$ cat config.mk
export PLATFORM = asap7
export DESIGN_NAME = clock_gate_ctrl
export DESIGN_NICKNAME = d
export VERILOG_FILES = /design/src/rtl/clock_gate_ctrl.sv
export SDC_FILE = /design/constraint.sdc
export NUM_CORES = 1
export LEC_CHECK = 0
export BUFFER_PORTS_ARGS = -buffer_cell BUFx2_ASAP7_75t_R
export CORE_ASPECT_RATIO = 1.2
export CORE_MARGIN = 0.5
export CORE_UTILIZATION = 56
export CORNER = BC
export CTS_CLUSTER_DIAMETER = 20
export DETAILED_ROUTE_END_ITERATION = 7
export GPL_TIMING_DRIVEN = 1
export PLACE_DENSITY = 0.81
export SYNTH_ARGS = -nofsm -noshare
export SYNTH_HDL_FRONTEND = slang
export SYNTH_SLANG_ARGS = --single-unit
$ cat constraint.sdc
# times in ps, capacitances in fF
create_clock -name clock -period 280 [get_ports clock]
set_clock_uncertainty 10 [all_clocks]
set_input_delay 14 -clock clock [delete_from_list [all_inputs] [get_ports clock]]
set_output_delay 14 -clock clock [all_outputs]
set_load 3 [all_outputs]
$ cat src/rtl/clock_gate_ctrl.sv
// Clock-gate controller: stops the gated domain clock after a programmable idle
// period and restarts it on demand, holding off clk_ready until the clock settles.
module clock_gate_ctrl #(
  parameter int IDLE_W = 8,
  parameter int WAKE_W = 4,
  parameter int CNT_W  = 16
) (
  input  logic              clock,
  input  logic              reset,
  input  logic              req_valid,
  input  logic              busy,
  input  logic              te,
  input  logic              cfg_disable,
  input  logic [IDLE_W-1:0] cfg_idle_thresh,
  input  logic [WAKE_W-1:0] cfg_wake_lat,
  output logic              gate_en,
  output logic              clk_ready,
  output logic              gated,
  output logic [CNT_W-1:0]  gate_count
);

  typedef enum logic [1:0] {RUN, COUNT, GATED, WAKE} state_t;

  state_t            state;
  logic [IDLE_W-1:0] idle_cnt;
  logic [WAKE_W-1:0] wake_cnt;
  logic              en_q;
  logic              wake_cond;

  assign wake_cond = req_valid | busy | cfg_disable;

  // Test enable bypasses the FSM so scan always sees a running clock.
  assign gate_en = en_q | te;

  // NOTE: every state and output register here updates with <= so all of them
  // see the same pre-edge values; blocking assignments would create ordering races.
  always_ff @(posedge clock) begin
    if (reset) begin
      state      <= RUN;
      idle_cnt   <= '0;
      wake_cnt   <= '0;
      gate_count <= '0;
      en_q       <= 1'b1;
      clk_ready  <= 1'b1;
      gated      <= 1'b0;
    end else begin
      case (state)
        RUN: begin
          if (!wake_cond && cfg_idle_thresh != '0) begin
            state    <= COUNT;
            idle_cnt <= IDLE_W'(1);
          end else begin
            idle_cnt <= '0;
          end
        end

        COUNT: begin
          if (wake_cond || cfg_idle_thresh == '0) begin
            state    <= RUN;
            idle_cnt <= '0;
          end else if (idle_cnt >= cfg_idle_thresh) begin
            // >= so a threshold lowered mid-count gates immediately.
            state     <= GATED;
            idle_cnt  <= '0;
            en_q      <= 1'b0;
            clk_ready <= 1'b0;
            gated     <= 1'b1;
            if (gate_count != '1) gate_count <= gate_count + CNT_W'(1);
          end else begin
            idle_cnt <= idle_cnt + IDLE_W'(1);
          end
        end

        GATED: begin
          if (wake_cond) begin
            state    <= WAKE;
            wake_cnt <= '0;
            en_q     <= 1'b1;
            gated    <= 1'b0;
          end
        end

        WAKE: begin
          // Once started, a wake always completes so the clock settles fully.
          if (wake_cnt >= cfg_wake_lat) begin
            state     <= RUN;
            wake_cnt  <= '0;
            clk_ready <= 1'b1;
          end else begin
            wake_cnt <= wake_cnt + WAKE_W'(1);
          end
        end

        default: begin
          state     <= RUN;
          idle_cnt  <= '0;
          wake_cnt  <= '0;
          en_q      <= 1'b1;
          clk_ready <= 1'b1;
          gated     <= 1'b0;
        end
      endcase
    end
  end

endmodule

==> results.toml <==
[run_status]
status = "finished clean"

[die]
core_sq_um = 47.4
die-width_um = 7.35
placementRows = 28
die_y_um = 8.62
dieArea_sq_um = 63.4
start_util = 0.572
io-pin-count = 37

[critical_path]
critPathKind = "reg -> reg"
path_cells = "OR5x2 -> OR5x2 -> NOR2x2 -> NOR3x2 -> NAND3x2 -> AND3x2"
startpoint_type = "flop"
crit_slowest_cell = "OR5x2"
crit_path_max_incr_delay_ps = 48
r2r_start = "gate_count[3]"
ff2ff_path_depth = 6
cp.arrival_ps = 265
crit_top_cell = "OR5x2"
rrSetupSlack_ps = 37
r2r-end = "gate_count[8]"
end_kind = "flop"
worstPathMaxFanout = 7
crit_required_ps = 302

[hold_path]
whs_endpoint = "gate_count[9]"
hp-start = "reset"
worst_hold_path_type = "in -> reg"
whs_path_depth = 5

[sta]
setup_tns_ps = 0
grt_setup_unrepaired = "no"
slew_violations = 0
fmax_ghz = 4.11
timing_worst_slew_pin_value_ps = 53.3
finalCritPeriodShare = 0.869
setup_viol = 0
min_period_ps = 243
hold_violations = 0
maxSlewHeadroom = 0.833

[routing]
dr.pass1.iters = 3
post_drt_wl_per_cell_um = 1.34
drt_iter0_drc = 22
postRouteWirelength_um = 417
detail_route.vias_per_cell = 6.25
drcViolationCount = 0
dr_total_vias = 1950
detail-route-antenna-nets = 0

[clocking]
numClockSinks = 33
cts-htree-levels = 2
cts.clk_slew.worst_paths_ps = 22
hold_buffers = 3
tritoncts = "built"
clk_latency_ps = 37
clock_tree.buffer_depth = 2
cts-resized-gates = 0
root_buffer = "BUFx2"
cts_buffers = 5
postCtsSetupBuffers = 0

[global_route]
grt_max_degree = 30
grt_pass1_vias = 1893
grt_pass1_wl_um = 731
grt_overflow = 0
grt_use_total = 0.0900

[layout]
drive_above_1_share = 0.379
layout.cells.non_filler = 312
fin_area_sq_um = 32.0
synthToLayoutAreaGrowth_pct = 18.0
diodes = 0
nNetsFinal = 274

[placement]
dp_hpwl_um = 328
placed_cell_area_sq_um = 31.2
gp_congestion = 0.508
dpl.cell_count = 302
numPortBuffers = 36

[yosys]
synth_top_cell_area_share = 0.355
synth.most_common_cell = "DFFHQNx1"
netlist_instances = 213
synth_area_sq_um = 27.1
syn_nets = 231
ys_ff_latch = 33
synthTopCellsByArea = "DFFHQNx1 (36%), AND3x1 (6.5%), NAND2x1 (5.5%), AO21x1 (5.2%), OA21x2 (4.1%)"
synth_area_per_cell_sq_um = 0.127
yosysTopAreaCell = "DFFHQNx1"
async_flop_share = 0
ys_seq_area_frac = 0.355
synthDistinctLibCells = 36
ys_warn_count = 1
ys_top_cells_by_count = "DFFHQNx1 (33), INVx1 (23), AND3x1 (20)"
synthFlopType = "DFFHQNx1"

[run]
cap_viol_max_count = 0

[pwr]
power_leakage_nw = 19.8
peakVddDrop_mv = 2.48
power-per-cell-area_mw_per_mm2 = 9270
metal layers:
| metal | wire length, um | track usage | part of all wire |
|---|---|---|---|
| M2 | 162 | 0.193 | 0.39 |
| M3 | 216 | 0.179 | 0.52 |
| M4 | 23 | 0.0312 | 0.055 |
| M5 | 15 | 0.0360 | 0.036 |
| M6 | 0 | 0 | 0 |
| M7 | 0 | 0 | 0 |
cells by family (layout without fill, tap and decap cells):
kind of cell	count (synthesis)	after routing	synth area share
compound gates	50	50	0.207
xor+xnor	5	5	0.0296
fa+ha+maj	1	1	0.00484
buf+inv	30	73	0.0576
flops	33	33	0.355
simple gates	94	94	0.346
stage by stage:
step	hold slack, ps	setup slack (ps)	total power, mW	util
finish	10.8	36.6	0.296	0.675
global route	10.3	29.4	0.303	0.675
CTS	11.2	37.1	0.298	0.675
detailed placement	22.4	32.7	0.208	0.659
global placement	22.1	35.4	0.208	0.659
floorplan	18.1	38.5	0.200	-
layout by cell type (no fill, tap or decap), types with 3 or more instances in the layout:
cell	instances
AND2x2	6
AND3x1	20
OA211x2	5
NAND2x1	17
OR4x1	5
AND4x1	4
NOR3x1	3
AO22x1	3
NOR2x1	11
INVx1	23
OA21x2	11
AO21x1	16
OAI21x1	4
OR2x2	8
BUFx3	3
OR3x1	9
BUFx2	45
XNOR2x2	3
DFFHQNx1	33
critical path: cells and delay by family (launching register included):
family | cells | cell delay (ps)
AND/OR/NAND/NOR | 6 | 179
flip-flops | 1 | 47
registers in the layout (all words and copies together) (netlist names):
signal,count
wake_cnt,4
gated,1
clk_ready,1
en_q,1
gate_count,16
idle_cnt,8
state,2
power breakdown:
part           switching, mW  leakage (nW)  internal (mW)  total [mW]
clock                 0.0573         0.348         0.0372      0.0945
combinational         0.0109          14.1         0.0129      0.0238
sequential           0.00110          5.36          0.177       0.178
how the worst max path moves through the flow:
stage | from | endpoint | cells past startpoint
after floorplan | idle_cnt[6] | state[1] | 7
after global placement | gate_count[3] | gate_count[8] | 6
after detailed placement | gate_count[3] | gate_count[8] | 6
after CTS | gate_count[3] | gate_count[8] | 6
after global routing | gate_count[3] | gate_count[8] | 6
final | gate_count[3] | gate_count[8] | 6
layout make-up:
cell class	count	area, sq um
fillers	273	15.4
repair buffers	43	3.25
multi-input cells	150	15.9
well taps	56	1.63
inverters	23	1.01
clock buffers	7	0.554
flip-flops and latches	33	9.62
No activity file was read; power rests on OpenSTA's default activity.
